### src/rtl/l2_request_arbiter_pkg.sv
// Shared lc3b memory-hierarchy types plus the L1->L2 arbiter's state and owner encodings.
package l2_request_arbiter_pkg;

  localparam int LC3B_ADDR_W = 16;
  localparam int LC3B_LINE_W = 128;

  typedef logic [LC3B_ADDR_W-1:0] lc3b_word;
  typedef logic [LC3B_LINE_W-1:0] lc3b_line;

  typedef enum logic [1:0] {
    ARB_IDLE,
    ARB_SERVE_I,
    ARB_SERVE_D,
    ARB_RELEASE
  } lc3b_arb_state;

  typedef enum logic {
    OWN_I,
    OWN_D
  } lc3b_arb_owner;

endpackage

### src/rtl/l2_request_arbiter_l2_req_latch.sv
// Holds the granted request (address, writeback line, op) stable for the whole L2 transaction.
module l2_req_latch
  import l2_request_arbiter_pkg::*;
#(
  parameter int ADDR_W = LC3B_ADDR_W,
  parameter int LINE_W = LC3B_LINE_W
) (
  input  logic              clk,
  input  logic              reset,
  input  logic              i_load,
  input  logic [ADDR_W-1:0] i_address,
  input  logic [LINE_W-1:0] i_wdata,
  input  logic              i_write,
  output logic [ADDR_W-1:0] o_address,
  output logic [LINE_W-1:0] o_wdata,
  output logic              o_write
);

  logic [ADDR_W-1:0] r_address;
  logic [LINE_W-1:0] r_wdata;
  logic              r_write;

  always_ff @(posedge clk or posedge reset) begin
    if (reset) begin
      r_address <= '0;
      r_wdata   <= '0;
      r_write   <= 1'b0;
    end else if (i_load) begin
      r_address <= i_address;
      r_wdata   <= i_wdata;
      r_write   <= i_write;
    end
  end

  assign o_address = r_address;
  assign o_wdata   = r_wdata;
  assign o_write   = r_write;

endmodule

### src/rtl/l2_request_arbiter.sv
// Serialises I-cache and D-cache line requests onto a single L2 port with alternating priority.
module l2_request_arbiter
  import l2_request_arbiter_pkg::*;
#(
  parameter int ADDR_W = LC3B_ADDR_W,
  parameter int LINE_W = LC3B_LINE_W
) (
  input  logic              clk,
  input  logic              reset,
  input  logic              i_read,
  input  logic [ADDR_W-1:0] i_address,
  output logic [LINE_W-1:0] i_rdata,
  output logic              i_resp,
  input  logic              d_read,
  input  logic              d_write,
  input  logic [ADDR_W-1:0] d_address,
  input  logic [LINE_W-1:0] d_wdata,
  output logic [LINE_W-1:0] d_rdata,
  output logic              d_resp,
  output logic              l2_read,
  output logic              l2_write,
  output logic [ADDR_W-1:0] l2_address,
  output logic [LINE_W-1:0] l2_wdata,
  input  logic [LINE_W-1:0] l2_rdata,
  input  logic              l2_resp
);

  lc3b_arb_state r_state;
  lc3b_arb_owner r_lastOwner;
  logic              r_l2Read;
  logic              r_l2Write;
  logic              r_iResp;
  logic              r_dResp;
  logic [LINE_W-1:0] r_iRdata;
  logic [LINE_W-1:0] r_dRdata;

  logic              w_iReq;
  logic              w_dReq;
  logic              w_grant;
  logic              w_grantD;
  logic              w_grantWrite;
  logic [ADDR_W-1:0] w_grantAddress;
  logic [LINE_W-1:0] w_grantWdata;
  logic              w_latchWrite;

  assign w_iReq = i_read;
  assign w_dReq = d_read | d_write;
  assign w_grant = (r_state == ARB_IDLE) && (w_iReq || w_dReq);
  // On contention the port that did not win last time gets the L2.
  assign w_grantD = w_dReq && (!w_iReq || (r_lastOwner == OWN_I));
  assign w_grantWrite   = w_grantD & d_write;
  assign w_grantAddress = w_grantD ? d_address : i_address;
  assign w_grantWdata   = w_grantD ? d_wdata : '0;

  l2_req_latch #(
    .ADDR_W(ADDR_W),
    .LINE_W(LINE_W)
  ) u_reqLatch (
    .clk      (clk),
    .reset    (reset),
    .i_load   (w_grant),
    .i_address(w_grantAddress),
    .i_wdata  (w_grantWdata),
    .i_write  (w_grantWrite),
    .o_address(l2_address),
    .o_wdata  (l2_wdata),
    .o_write  (w_latchWrite)
  );

  always_ff @(posedge clk or posedge reset) begin
    if (reset) begin
      r_state     <= ARB_IDLE;
      r_lastOwner <= OWN_I;
      r_l2Read    <= 1'b0;
      r_l2Write   <= 1'b0;
      r_iResp     <= 1'b0;
      r_dResp     <= 1'b0;
      r_iRdata    <= '0;
      r_dRdata    <= '0;
    end else begin
      r_iResp <= 1'b0;
      r_dResp <= 1'b0;
      case (r_state)
        ARB_IDLE: begin
          if (w_grant) begin
            r_lastOwner <= w_grantD ? OWN_D : OWN_I;
            r_state     <= w_grantD ? ARB_SERVE_D : ARB_SERVE_I;
            r_l2Read    <= !w_grantWrite;
            r_l2Write   <= w_grantWrite;
          end
        end
        ARB_SERVE_I, ARB_SERVE_D: begin
          if (l2_resp) begin
            r_l2Read  <= 1'b0;
            r_l2Write <= 1'b0;
            r_state   <= ARB_RELEASE;
            if (r_state == ARB_SERVE_I) begin
              r_iResp  <= 1'b1;
              r_iRdata <= w_latchWrite ? '0 : l2_rdata;
            end else begin
              r_dResp  <= 1'b1;
              r_dRdata <= w_latchWrite ? '0 : l2_rdata;
            end
          end
        end
        ARB_RELEASE: r_state <= ARB_IDLE;
        default:     r_state <= ARB_IDLE;
      endcase
    end
  end

  assign l2_read  = r_l2Read;
  assign l2_write = r_l2Write;
  assign i_resp   = r_iResp;
  assign d_resp   = r_dResp;
  assign i_rdata  = r_iRdata;
  assign d_rdata  = r_dRdata;

  // Simultaneous read and writeback from the D-cache is resolved as a write, but is still suspicious.
  assert property (@(posedge clk) disable iff (reset) !(d_read && d_write));
  assert property (@(posedge clk) disable iff (reset) !(l2_read && l2_write));

endmodule

### config.mk
export PLATFORM = asap7
export DESIGN_NAME = l2_request_arbiter
export DESIGN_NICKNAME = d
export VERILOG_FILES = /design/src/rtl/l2_request_arbiter_pkg.sv /design/src/rtl/l2_request_arbiter_l2_req_latch.sv /design/src/rtl/l2_request_arbiter.sv
export SDC_FILE = /design/constraint.sdc
export NUM_CORES = 1
export LEC_CHECK = 0
export ABC_AREA = 1
export BUFFER_PORTS_ARGS = -buffer_cell BUFx2_ASAP7_75t_R
export CORE_ASPECT_RATIO = 1.1
export CORE_MARGIN = 1.5
export CORE_UTILIZATION = 57
export CORNER = BC
export DETAILED_ROUTE_END_ITERATION = 12
export PLACE_DENSITY = 0.88
export SLEW_MARGIN = 5
export SYNTH_ARGS = -nofsm -noshare
export SYNTH_HDL_FRONTEND = slang
export SYNTH_SLANG_ARGS = --single-unit
export TNS_END_PERCENT = 20
### constraint.sdc
# times in ps, capacitances in fF
create_clock -name clk -period 1300 [get_ports clk]
set_input_delay 65 -clock clk [delete_from_list [all_inputs] [get_ports clk]]
set_output_delay 65 -clock clk [all_outputs]
set_load 0.5 [all_outputs]
==> flow_summary.rst, run 1 <==
.. list-table::
   :header-rows: 1

   * - Metric
     - Value
   * - M4 wire length
     - 1643 µm
   * - # IOs
     - 698
   * - Fraction of layout cells with a size suffix above 1
     - 0.3675
   * - Switching power summed over all nets
     - 0.0009104 W
   * - Post-route minimum period
     - 414.8 ps
   * - Slowest cell on crit path
     - BUFx3_ASAP7_75t_R
   * - Status
     - finished, violations left
   * - Post-Syn Instances
     - 2081
   * - Gp weighted congestion
     - 0.6231
   * - Detail-routed via count per cell
     - 6.434
   * - Slew of the pin with the lowest slew margin
     - 360.8 ps
   * - Post-synth top area share
     - 0.5406
   * - Count of final setup violators
     - 0
   * - Number of max-cap violations
     - 0
   * - Delay-heaviest family, CP
     - buffers and inverters
   * - Clock network latency to the later pin of the worst-skew pair
     - 71 ps
   * - Synth Cell Area
     - 286.1 µm²
   * - Count of TritonRoute iterations in the first routing pass
     - 4
   * - Global-route total usage across every layer
     - 0.1409
   * - Wire length of the first global-routing pass
     - 11600 µm
   * - Area overhead of the layout relative to synthesis
     - 26.66%
   * - TritonCTS clock tree
     - done
   * - Hold Violations, Final
     - 0
   * - Final Instance Area
     - 362.4 µm²
   * - Max-slew violation count
     - 39
   * - Vertical die dimension
     - 26.50 µm
   * - Fmax
     - 2411 MHz
   * - Clock slew at reported path FFs
     - 17 ps
   * - Final-stage net count
     - 3420
   * - Nature of the critical path endpoint
     - flop
   * - Std cell rows
     - 86
   * - Unrepaired setup endpoints after global routing
     - false
   * - Skew final
     - 8.514 ps
   * - Sum of net half-perimeters after detailed placement
     - 6049 µm
   * - Final ANT Viol Nets
     - 0
   * - Inserted Clock Buffers
     - 21
   * - Combinational Power Share
     - 0.488
   * - Top cell type by total area after synthesis
     - DFFASRHQNx1_ASAP7_75t_R
   * - CP peak stage delay
     - 75 ps
   * - Routed length on M2
     - 2160 µm
   * - Series of cell instances along the critical path
     - INVx1 -> NOR2x1 -> NAND2x2 -> BUFx6f -> BUFx3 -> OA21x2
   * - Total negative slack for setup checks
     - 0 ps
   * - DIE WIDTH
     - 24.36 µm
   * - WL per Instance
     - 2.351 µm
   * - Worst-path fanout max
     - 114
   * - Number of buffer cells added on primary ports
     - 697
   * - Mean post-synth cell area
     - 0.1375 µm²
   * - H-tree levels
     - 1
   * - Core Region
     - 495.3 µm²
   * - Drt initial violations
     - 498
   * - Cell leakage power
     - 171.5 nW
   * - Sequential fraction of design power
     - 0.379
   * - Min-Delay Path Class
     - input port to flop
   * - Fraction of power spent switching nets
     - 0.3624
   * - CTS sink count
     - 408
   * - Count of state elements after synthesis
     - 408
   * - DRC Markers
     - 0
   * - Number of distinct standard cells referenced by the synthesized netlist
     - 16
   * - Largest net degree at the start of global routing
     - 126
   * - Post-synthesis sequential area ratio
     - 0.5406
   * - Worst path bufs/invs
     - 3
   * - Gates resized, CTS repair
     - 0
   * - Required time at the worst-slack endpoint
     - 1352 ps
   * - Startpoint kind of the worst setup timing path
     - flop
   * - Vias in the first global route
     - 20060
   * - Detail Route M3 WL
     - 3478 µm
   * - Layout filler cell count
     - 2289
   * - Antenna diodes
     - 0
   * - Buffer depth of the longest clock path
     - 3
   * - Total global routing overflow
     - 0
   * - Clock tree root driver cell
     - BUFx8_ASAP7_75t_R
   * - Critical path type
     - flop to flop
   * - Post-route fraction of the period consumed by the critical path
     - 0.3191
   * - Arrival @ worst endpoint
     - 467 ps
   * - Routed vias
     - 21310
   * - Starting density of the core
     - 0.5777
   * - Yosys warnings
     - 1
   * - Post-detailed-routing wire length
     - 7786 µm
   * - IR Drop Worst-Case VDD
     - 0.003705 V
   * - Placed standard-cell area
     - 352.9 µm²
   * - Area of the die
     - 645.5 µm²
   * - Most area-consuming cells after synthesis
     - DFFASRHQNx1_ASAP7_75t_R (54%), NAND2x1_ASAP7_75t_R (13%), OA21x2_ASAP7_75t_R (9.2%)
   * - Power density over the cells
     - 6933 nW/µm²
   * - Max-Slew Margin vs Limit
     - -0.1274
   * - Violated checks
     - max-slew violations
   * - Clock group share of total power
     - 0.133
   * - Internal power
     - 0.001602 W
[power groups by stage]
stage | Combinational, W | Sequential, W | Clock (W)
CTS | 0.00122 | 0.000953 | 0.000334
global placement | 0.00119 | 0.000957 | 0
detailed placement | 0.00121 | 0.000963 | 0
finish | 0.00123 | 0.000953 | 0.000333
floorplan | 0.000852 | 0.000964 | 0
global route | 0.00128 | 0.000964 | 0.000347
[synthesized netlist by cell type]
| cell type | count |
|---|---|
| INVx1_ASAP7_75t_R | 557 |
| NOR2x1_ASAP7_75t_R | 4 |
| OAI21x1_ASAP7_75t_R | 168 |
| BUFx3_ASAP7_75t_R | 39 |
| TIEHIx1_ASAP7_75t_R | 1 |
| DFFASRHQNx1_ASAP7_75t_R | 408 |
| XOR2x2_ASAP7_75t_R | 1 |
| NOR3x1_ASAP7_75t_R | 17 |
| BUFx6f_ASAP7_75t_R | 6 |
| BUFx2_ASAP7_75t_R | 63 |
| INVx2_ASAP7_75t_R | 2 |
| NOR2x2_ASAP7_75t_R | 2 |
| OA21x2_ASAP7_75t_R | 257 |
| AOI21x1_ASAP7_75t_R | 2 |
| NAND2x1_ASAP7_75t_R | 426 |
| AND2x2_ASAP7_75t_R | 128 |
[sequential cells by signal (all words and copies together) (netlist names), 2 cells and up]
signal                count
d_rdata                 128
i_rdata                 128
u_reqLatch.o_wdata      128
u_reqLatch.o_address     16
r_state                   2
[path summary, 6_finish.rpt]
check | start | endpoint | slack (ps) | cells after the start
hold / removal | d_wdata[48] | u_reqLatch.o_wdata[48] | 5 | 3
setup / recovery | r_state[1] | i_rdata[49] | 885 | 6
hold reg to reg | l2_read | l2_read | 39 | 1
setup reg to reg | r_state[1] | i_rdata[49] | 885 | 6
max in group asynchronous | reset | d_rdata[12] | 1050 | 4
min in group asynchronous | reset | i_rdata[74] | 26 | 2
[routing by layer]
| metal | vias up | GRT usage |
|---|---|---|
| M1 | 7713 | - |
| M2 | 11240 | 0.2939 |
| M3 | 1979 | 0.2640 |
| M4 | 376 | 0.09382 |
| M5 | 2 | 0.05017 |
| M6 | 0 | 0 |
| M7 | - | 0 |
[area by class of cell]
cell class	instances	area, µm²	share of cell area
tie	408	17.85	0.04925
timing repair buffer	723	53.76	0.1483
tap	172	5.016	0.01384
inverter	559	24.54	0.06771
clock inverter	9	0.7582	0.002092
sequential	408	154.7	0.4268
clock buffer	28	7.640	0.02108
multi-input combinational	1005	98.17	0.2709
[tightest hold or removal path: stages]
cell	delay [ps]
BUFx2_ASAP7_75t_R	10
INVx1_ASAP7_75t_R	6
OAI21x1_ASAP7_75t_R	6
[timing repair]
action	4_1_cts	5_1_grt
hold buffers	0	10
setup buffers	0	0
endpoints found under the hold margin	0	10
[cell families after synthesis]
| family | after synthesis | share of synthesized area |
|---|---|---|
| other cells | 1 | 0.0001529 |
| flops | 408 | 0.5406 |
| buf+inv | 667 | 0.1166 |
| simple gates | 577 | 0.1812 |
| xor+xnor | 1 | 0.0005605 |
| compound gates | 427 | 0.1610 |
[through the flow]
| step | cells | total power, W | utilization | hold slack [ps] | setup slack (ps) |
|---|---|---|---|---|---|
| finish | 3312 | 0.002512 | 0.7317 | 5.020 | 885.2 |
| detailed placement | 3264 | 0.002172 | 0.7126 | 37.99 | 882.7 |
| global route | 3312 | 0.002592 | 0.7317 | 0.1921 | 870.1 |
| floorplan | 2488 | 0.001815 | - | 36.92 | 451.8 |
| CTS | 3301 | 0.002504 | 0.7296 | 0.1378 | 909.9 |
| global placement | 3263 | 0.002151 | 0.7121 | 38.39 | 891.5 |
[cells in the final DEF, fill, tap and decap left out, types with 2 or more instances in the layout]
cell type	instances
INVx1_ASAP7_75t_R	555
BUFx2_ASAP7_75t_R	707
DFFASRHQNx1_ASAP7_75t_R	408
NOR3x1_ASAP7_75t_R	17
OAI21x1_ASAP7_75t_R	168
NAND2x2_ASAP7_75t_R	2
INVx3_ASAP7_75t_R	6
BUFx3_ASAP7_75t_R	7
INVx4_ASAP7_75t_R	3
NOR2x2_ASAP7_75t_R	2
BUFx12_ASAP7_75t_R	2
INVx5_ASAP7_75t_R	2
OA21x2_ASAP7_75t_R	257
BUFx8_ASAP7_75t_R	8
AOI21x1_ASAP7_75t_R	2
NOR2x1_ASAP7_75t_R	4
NAND2x1_ASAP7_75t_R	424
BUFx16f_ASAP7_75t_R	19
AND2x2_ASAP7_75t_R	128
TIEHIx1_ASAP7_75t_R	408
BUFx6f_ASAP7_75t_R	7
INVx2_ASAP7_75t_R	2
No activity file was read; power rests on OpenSTA's default activity.
==> run 2, diff against run 1 <==
--- a/config.mk
+++ b/config.mk
@@ -9,10 +9,10 @@
 export BUFFER_PORTS_ARGS = -buffer_cell BUFx2_ASAP7_75t_R
 export CORE_ASPECT_RATIO = 1.1
 export CORE_MARGIN = 1.5
-export CORE_UTILIZATION = 57
+export CORE_UTILIZATION = 53
 export CORNER = BC
 export DETAILED_ROUTE_END_ITERATION = 12
-export PLACE_DENSITY = 0.88
+export PLACE_DENSITY = 0.82
 export SLEW_MARGIN = 5
 export SYNTH_ARGS = -nofsm -noshare
 export SYNTH_HDL_FRONTEND = slang
==> constraint.sdc (replaced) <==
# times in ps, capacitances in fF
create_clock -name clk -period 397 [get_ports clk]
set_input_delay 19.85 -clock clk [delete_from_list [all_inputs] [get_ports clk]]
set_output_delay 19.85 -clock clk [all_outputs]
set_load 0.5 [all_outputs]
==> flow_summary.rst, run 2 (synthesized netlist as in run 1, its figures left out) <==
.. list-table::
   :header-rows: 1

   * - Metric
     - Value
   * - Fraction of layout cells with a size suffix above 1
     - 0.5151 (was 0.3675)
   * - Placed standard-cell area
     - 355.4 µm² (was 352.9 µm²)
   * - Largest net degree at the start of global routing
     - 69 (was 126)
   * - Post-detailed-routing wire length
     - 11560 µm (was 7786 µm)
   * - Core Region
     - 532.0 µm² (was 495.3 µm²)
   * - Wire length of the first global-routing pass
     - 15110 µm (was 11600 µm)
   * - Gates resized, CTS repair
     - 0 (unchanged)
   * - Final-stage net count
     - 4377 (was 3420)
   * - Inserted Clock Buffers
     - 21 (unchanged)
   * - Total global routing overflow
     - 0 (unchanged)
   * - Count of TritonRoute iterations in the first routing pass
     - 4 (unchanged)
   * - Worst min-delay path startpoint
     - i_address[10] (was d_wdata[48])
   * - Status
     - finished, violations left (unchanged)
   * - Routed vias
     - 29410 (was 21310)
   * - Gp weighted congestion
     - 0.6144 (was 0.6231)
   * - Drt initial violations
     - 757 (was 498)
   * - Antenna diodes
     - 0 (unchanged)
   * - Most frequent cells in the layout
     - BUFx2_ASAP7_75t_R (1649), INVx1_ASAP7_75t_R (555), NAND2x1_ASAP7_75t_R (424) (was BUFx2_ASAP7_75t_R (707), INVx1_ASAP7_75t_R (555), NAND2x1_ASAP7_75t_R (424))
   * - Final ANT Viol Nets
     - 0 (unchanged)
   * - Critical R2R Capture
     - d_rdata[121] (was i_rdata[49])
   * - Skew final
     - 6.070 ps (was 8.514 ps)
   * - CP peak stage delay
     - 59 ps (was 75 ps)
   * - Hold-critical path endpoint
     - u_reqLatch.o_address[10] (was u_reqLatch.o_wdata[48])
   * - Hold path cells
     - 7 (was 3)
   * - WL per Instance
     - 2.704 µm (was 2.351 µm)
   * - Unrepaired setup endpoints after global routing
     - false (unchanged)
   * - # IOs
     - 698 (unchanged)
   * - Final Instance Area
     - 432.9 µm² (was 362.4 µm²)
   * - Critical path type
     - flop to flop (unchanged)
   * - Power density over the cells
     - 21080 nW/µm² (was 6933 nW/µm²)
   * - Count of final setup violators
     - 0 (unchanged)
   * - CTS sink count
     - 408 (unchanged)
   * - Series of cell instances along the critical path
     - INVx1 -> NOR2x1 -> NAND2x2 -> BUFx6f -> OA21x2 (was INVx1 -> NOR2x1 -> NAND2x2 -> BUFx6f -> BUFx3 -> OA21x2)
   * - Cell leakage power
     - 214.9 nW (was 171.5 nW)
   * - Sum of net half-perimeters after detailed placement
     - 6099 µm (was 6049 µm)
   * - Post-CTS Hold Fix Bufs
     - 668 (was 0)
   * - IR Drop Worst-Case VDD
     - 0.007052 V (was 0.003705 V)
   * - Buffer depth of the longest clock path
     - 3 (unchanged)
   * - R2R depth
     - 5 (was 6)
   * - Clock tree root driver cell
     - BUFx8_ASAP7_75t_R (unchanged)
   * - Hold Violations, Final
     - 1 (was 0)
   * - RR Startpoint
     - r_state[0] (was r_state[1])
   * - Worst-path fanout max
     - 62 (was 114)
   * - Detail-routed via count per cell
     - 6.882 (was 6.434)
   * - Post-route fraction of the period consumed by the critical path
     - 0.7033 (was 0.3191)
   * - Number of max-cap violations
     - 0 (unchanged)
   * - Total negative slack for setup checks
     - 0 ps (unchanged)
   * - Worst path bufs/invs
     - 2 (was 3)
   * - Area overhead of the layout relative to synthesis
     - 51.31% (was 26.66%)
   * - Violated checks
     - negative hold slack (was max-slew violations)
   * - DIE WIDTH
     - 25.15 µm (was 24.36 µm)
   * - Nature of the critical path endpoint
     - flop (unchanged)
   * - Max-Slew Margin vs Limit
     - 0.4531 (was -0.1274)
   * - Min-Delay Path Class
     - input port to flop (unchanged)
   * - Setup slack of the most critical reg-to-reg path
     - 118 ps (was 885 ps)
   * - Slew of the pin with the lowest slew margin
     - 175.0 ps (was 360.8 ps)
   * - Arrival @ worst endpoint
     - 334 ps (was 467 ps)
   * - Clock network latency to the later pin of the worst-skew pair
     - 68 ps (was 71 ps)
   * - Worst slack on hold paths
     - -1.072 ps (was 5.020 ps)
   * - Max-slew violation count
     - 0 (was 39)
   * - Clock slew at reported path FFs
     - 17 ps (about the same)
   * - Delay-heaviest family, CP
     - simple AND/OR/NAND/NOR gates (was buffers and inverters)
   * - Global-route total usage across every layer
     - 0.1736 (was 0.1409)
   * - TritonCTS clock tree
     - done (unchanged)
   * - Slowest cell on crit path
     - DFFASRHQNx1_ASAP7_75t_R (was BUFx3_ASAP7_75t_R)
   * - Number of buffer cells added on primary ports
     - 697 (unchanged)
   * - Post-route minimum period
     - 279.2 ps (was 414.8 ps)
   * - Vertical die dimension
     - 27.37 µm (was 26.50 µm)
   * - Required time at the worst-slack endpoint
     - 452 ps (was 1352 ps)
   * - DRC Markers
     - 0 (unchanged)
   * - Vias in the first global route
     - 25030 (was 20060)
   * - Fmax
     - 3581 MHz (was 2411 MHz)
   * - Startpoint kind of the worst setup timing path
     - flop (unchanged)
   * - Setup Fix Bufs, Post-CTS
     - 0 (unchanged)
   * - Share of the core filled with cells in the final layout
     - 0.8137 (was 0.7317)
   * - Area of the die
     - 688.4 µm² (was 645.5 µm²)
   * - Starting density of the core
     - 0.5378 (was 0.5777)
   * - Std cell rows
     - 89 (was 86)
   * - Most common library cell in the layout ignoring fill and taps
     - BUFx2_ASAP7_75t_R (unchanged)
   * - H-tree levels
     - 1 (unchanged)
==> run 2: layout make-up <==
cell class	instances	area [µm²]
timing repair buffer	1680	124.1
fill	1624	99.10
tie	408	17.85
inverter	559	24.61
clock buffer	32	8.048
tap	178	5.190
clock inverter	4	0.3353
multi-input combinational	1005	98.17
sequential	408	154.7
==> run 2: worst max path at each step <==
| stage | from | to | slack [ps] | cells past startpoint |
|---|---|---|---|---|
| after floorplan | reset | d_rdata[0] | 122 | 1 |
| after global placement | r_state[0] | d_rdata[59] | 148 | 5 |
| after detailed placement | r_state[0] | d_rdata[55] | 145 | 5 |
| after CTS | r_state[0] | d_rdata[55] | 142 | 5 |
| after global routing | r_state[0] | d_rdata[58] | 118 | 5 |
| final | r_state[0] | d_rdata[121] | 118 | 5 |
==> run 2: tightest hold or removal path, cell delays in order <==
cell and delay (ps):
BUFx2_ASAP7_75t_R 11, BUFx2_ASAP7_75t_R 12, INVx1_ASAP7_75t_R 6, OAI21x1_ASAP7_75t_R 6
NAND2x1_ASAP7_75t_R 8, OAI21x1_ASAP7_75t_R 6, BUFx2_ASAP7_75t_R 13
==> run 2: metrics by stage <==
step | total power (W) | hold WS, ps | instances | setup slack, ps
after global routing | 0.009300 | -2.580 | 4274 | 117.9
after global placement | 0.007049 | 32.76 | 3289 | 148.0
final | 0.009127 | -1.072 | 4274 | 117.8
after CTS | 0.008671 | -25.95 | 3994 | 141.7
after detailed placement | 0.007111 | 33.02 | 3290 | 144.8
after floorplan | 0.005897 | 20.52 | 2488 | 121.6
==> run 2: layer usage <==
metal / vias to the layer above / track usage / wire length (µm) / part of all wire
M2: 14880 / 0.3528 / 2854 / 0.25
M7: - / 0.0007226 / 14 / 0.0012
M5: 18 / 0.06933 / 801 / 0.069
M4: 711 / 0.09251 / 2375 / 0.21
M1: 9626 / - / - / -
M6: 8 / 0.0009800 / 17 / 0.0015
M3: 4173 / 0.3438 / 5492 / 0.48
==> run 2: power by group <==
part           switching (W)  leakage [nW]  internal (W)
sequential          0.000542          48.3       0.00265
combinational        0.00236           158       0.00246
clock               0.000551          8.12      0.000570
==> run 3, diff against run 2 <==
--- a/config.mk
+++ b/config.mk
@@ -9,10 +9,10 @@
 export BUFFER_PORTS_ARGS = -buffer_cell BUFx2_ASAP7_75t_R
 export CORE_ASPECT_RATIO = 1.1
 export CORE_MARGIN = 1.5
-export CORE_UTILIZATION = 53
+export CORE_UTILIZATION = 48
 export CORNER = BC
 export DETAILED_ROUTE_END_ITERATION = 12
-export PLACE_DENSITY = 0.82
+export PLACE_DENSITY = 0.79
 export SLEW_MARGIN = 5
 export SYNTH_ARGS = -nofsm -noshare
 export SYNTH_HDL_FRONTEND = slang
==> constraint.sdc (replaced) <==
# times in ps, capacitances in fF
create_clock -name clk -period 240 [get_ports clk]
set_input_delay 12 -clock clk [delete_from_list [all_inputs] [get_ports clk]]
set_output_delay 12 -clock clk [all_outputs]
set_load 0.5 [all_outputs]
==> flow_summary.rst, run 3 (synthesized netlist as in run 1, its figures left out) <==
.. list-table::
   :header-rows: 1

   * - Metric
     - Value
   * - Global-route total usage across every layer
     - 0.1544 (was 0.1736)
   * - Most common library cell in the layout ignoring fill and taps
     - BUFx2_ASAP7_75t_R (unchanged)
   * - IR Drop Worst-Case VDD
     - 0.01096 V (was 0.007052 V)
   * - H-tree levels
     - 1 (unchanged)
   * - Number of max-cap violations
     - 0 (unchanged)
   * - Power Total
     - 0.01530 W (was 0.009127 W)
   * - Wire length of the first global-routing pass
     - 14760 µm (was 15110 µm)
   * - CP peak stage delay
     - 57 ps (was 59 ps)
   * - Worst setup path startpoint
     - r_state[1] (was r_state[0])
   * - Max-Slew Margin vs Limit
     - 0.2140 (was 0.4531)
   * - # IOs
     - 698 (unchanged)
   * - Startpoint kind of the worst setup timing path
     - flop (unchanged)
   * - Post-route fraction of the period consumed by the critical path
     - 0.9710 (was 0.7033)
   * - DIE WIDTH
     - 26.28 µm (was 25.15 µm)
   * - Status
     - finished clean (was finished, violations left)
   * - Area of the multi-input gates
     - 98.17 µm² (unchanged)
   * - Routed vias
     - 29810 (was 29410)
   * - Max-slew violation count
     - 0 (unchanged)
   * - Power density over the cells
     - 34210 nW/µm² (was 21080 nW/µm²)
   * - Min-Delay Path Class
     - input port to flop (unchanged)
   * - CP Depth
     - 6 (was 5)
   * - Clock slew at reported path FFs
     - 18 ps (was 17 ps)
   * - Clock group share of total power
     - 0.119 (was 0.123)
   * - Slew of the pin with the lowest slew margin
     - 251.5 ps (was 175.0 ps)
   * - Worst-path fanout max
     - 23 (was 62)
   * - Std cell rows
     - 94 (was 89)
   * - Post-route minimum period
     - 233.0 ps (was 279.2 ps)
   * - Worst path bufs/invs
     - 3 (was 2)
   * - Vias in the first global route
     - 24590 (was 25030)
   * - Largest net degree at the start of global routing
     - 69 (unchanged)
   * - Clock network latency to the later pin of the worst-skew pair
     - 68 ps (about the same)
   * - Core Region
     - 589.3 µm² (was 532.0 µm²)
   * - Final-stage net count
     - 4552 (was 4377)
   * - Fraction of layout cells with a size suffix above 1
     - 0.5349 (was 0.5151)
   * - Setup slack of the most critical reg-to-reg path
     - 7 ps (was 118 ps)
   * - Area of the die
     - 751.7 µm² (was 688.4 µm²)
   * - Sum of net half-perimeters after detailed placement
     - 6258 µm (was 6099 µm)
   * - Unrepaired setup endpoints after global routing
     - false (unchanged)
   * - Total global routing overflow
     - 0 (unchanged)
   * - Final ANT Viol Nets
     - 0 (unchanged)
   * - Sequential fraction of design power
     - 0.344 (was 0.350)
   * - Count of TritonRoute iterations in the first routing pass
     - 4 (unchanged)
   * - RR Startpoint
     - r_state[1] (was r_state[0])
   * - Drt initial violations
     - 636 (was 757)
   * - Vertical die dimension
     - 28.61 µm (was 27.37 µm)
   * - Count of final setup violators
     - 0 (unchanged)
   * - Layout filler cell count
     - 1932 (was 1624)
   * - Worst min-delay path startpoint
     - d_wdata[10] (was i_address[10])
   * - Buffer depth of the longest clock path
     - 3 (unchanged)
   * - Skew final
     - 6.159 ps (was 6.070 ps)
   * - Last element of the critical path
     - u_reqLatch.o_wdata[116] (was d_rdata[121])
   * - Nature of the critical path endpoint
     - flop (unchanged)
   * - Series of cell instances along the critical path
     - NAND2x1 -> NOR3x1 -> INVx3 -> BUFx6f -> OAI21x1 -> BUFx2 (was INVx1 -> NOR2x1 -> NAND2x2 -> BUFx6f -> OA21x2)
   * - Fraction of power spent switching nets
     - 0.3765 (was 0.3781)
   * - Switching power summed over all nets
     - 0.005761 W (was 0.003451 W)
   * - Antenna diodes
     - 0 (unchanged)
   * - Internal power
     - 0.009542 W (was 0.005676 W)
   * - Critical path type
     - flop to flop (unchanged)
   * - Arrival @ worst endpoint
     - 294 ps (was 334 ps)
   * - Critical R2R Capture
     - u_reqLatch.o_wdata[116] (was d_rdata[121])
   * - WL per Instance
     - 2.617 µm (was 2.704 µm)
   * - R2R depth
     - 6 (was 5)
   * - Detail-routed via count per cell
     - 6.686 (was 6.882)
   * - Storage element area
     - 154.7 µm² (unchanged)
   * - Starting density of the core
     - 0.4855 (was 0.5378)
   * - Clock tree root driver cell
     - BUFx8_ASAP7_75t_R (unchanged)
   * - Post-detailed-routing wire length
     - 11670 µm (was 11560 µm)
   * - CTS sink count
     - 408 (unchanged)
   * - Combinational Power Share
     - 0.536 (was 0.528)
   * - DRC Markers
     - 0 (unchanged)
   * - Hold Violations, Final
     - 0 (was 1)
   * - Delay-heaviest family, CP
     - buffers and inverters (was simple AND/OR/NAND/NOR gates)
   * - Fmax
     - 4291 MHz (was 3581 MHz)
   * - Inserted Clock Buffers
     - 21 (unchanged)
   * - Number of buffer cells added on primary ports
     - 697 (unchanged)
   * - Slowest cell on crit path
     - DFFASRHQNx1_ASAP7_75t_R (unchanged)
   * - Required time at the worst-slack endpoint
     - 301 ps (was 452 ps)
   * - TritonCTS clock tree
     - done (unchanged)
   * - Area overhead of the layout relative to synthesis
     - 56.34% (was 51.31%)
   * - Most frequent cells in the layout
     - BUFx2_ASAP7_75t_R (1793), INVx1_ASAP7_75t_R (555), NAND2x1_ASAP7_75t_R (424) (was BUFx2_ASAP7_75t_R (1649), INVx1_ASAP7_75t_R (555), NAND2x1_ASAP7_75t_R (424))
   * - Total negative slack for setup checks
     - 0 ps (unchanged)
   * - Cell leakage power
     - 226.3 nW (was 214.9 nW)
   * - Gp weighted congestion
     - 0.6099 (was 0.6144)
   * - Gates resized, CTS repair
     - 0 (unchanged)
-- run 3: cell count changes in the layout (fill, tap and decap cells not counted), sizes merged --
cell / delta
BUF: +173
INV: +1
-- run 3: power groups by stage --
stage / clock network, W / registers [W] / logic [W]
finish: 0.00183 / 0.00527 / 0.00821
floorplan: 0 / 0.00513 / 0.00461
CTS: 0.00180 / 0.00518 / 0.00745
detailed placement: 0 / 0.00523 / 0.00667
global placement: 0 / 0.00522 / 0.00659
global route: 0.00187 / 0.00531 / 0.00844
-- run 3: final cells by class --
cell class	instances	area share
Sequential cell	408	0.3458
Timing Repair Buffer	1855	0.3094
Multi-Input combinational cell	1005	0.2195
Inverter	559	0.05502
Tie cell	408	0.03989
Clock buffer	30	0.01731
Tap cell	188	0.01226
Clock inverter	5	0.0009452
-- run 3: worst min path at each step --
stage,end,slack (ps),cells after the start
final,u_reqLatch.o_wdata[10],1,7
after global routing,u_reqLatch.o_wdata[16],-3,7
after CTS,u_reqLatch.o_address[14],-44,5
after detailed placement,i_rdata[117],25,2
after global placement,u_reqLatch.o_wdata[126],25,3
after floorplan,u_reqLatch.o_wdata[0],13,2
-- run 3: repair_timing --
item                                    in CTS  in global routing
hold endpoints to repair                   639                286
endpoints found under the setup margin       0                 10
setup buffers                                0                  2
hold buffers                               673                420
-- run 3: stage by stage --
step,utilization,area (µm²),instances,hold slack [ps],setup slack (ps)
final,0.7591,447.3,4458,1.024,6.956
after global placement,0.6097,359.3,3328,24.89,33.99
after detailed placement,0.6097,359.3,3328,24.70,34.02
after CTS,0.7068,416.5,4036,-43.65,16.36
after floorplan,-,304.0,2488,12.67,37.45
after global routing,0.7591,447.3,4458,-2.960,6.103
-- run 3: worst min-delay path, cell delays in order --
cell and delay, ps:
BUFx2_ASAP7_75t_R 11, BUFx2_ASAP7_75t_R 12, BUFx2_ASAP7_75t_R 13, INVx1_ASAP7_75t_R 5
BUFx2_ASAP7_75t_R 13, OAI21x1_ASAP7_75t_R 7, BUFx2_ASAP7_75t_R 14
-- run 3: per-layer routing --
metal | wire, µm | global-route usage | vias to the layer above | part of all wire
M1 | - | - | 9975 | -
M2 | 3053 | 0.3286 | 15120 | 0.26
M3 | 5513 | 0.3064 | 4058 | 0.47
M4 | 2409 | 0.07930 | 640 | 0.21
M5 | 684 | 0.04838 | 8 | 0.059
M6 | 2 | 0 | 2 | 0.00017
M7 | 4 | 0 | - | 0.00034
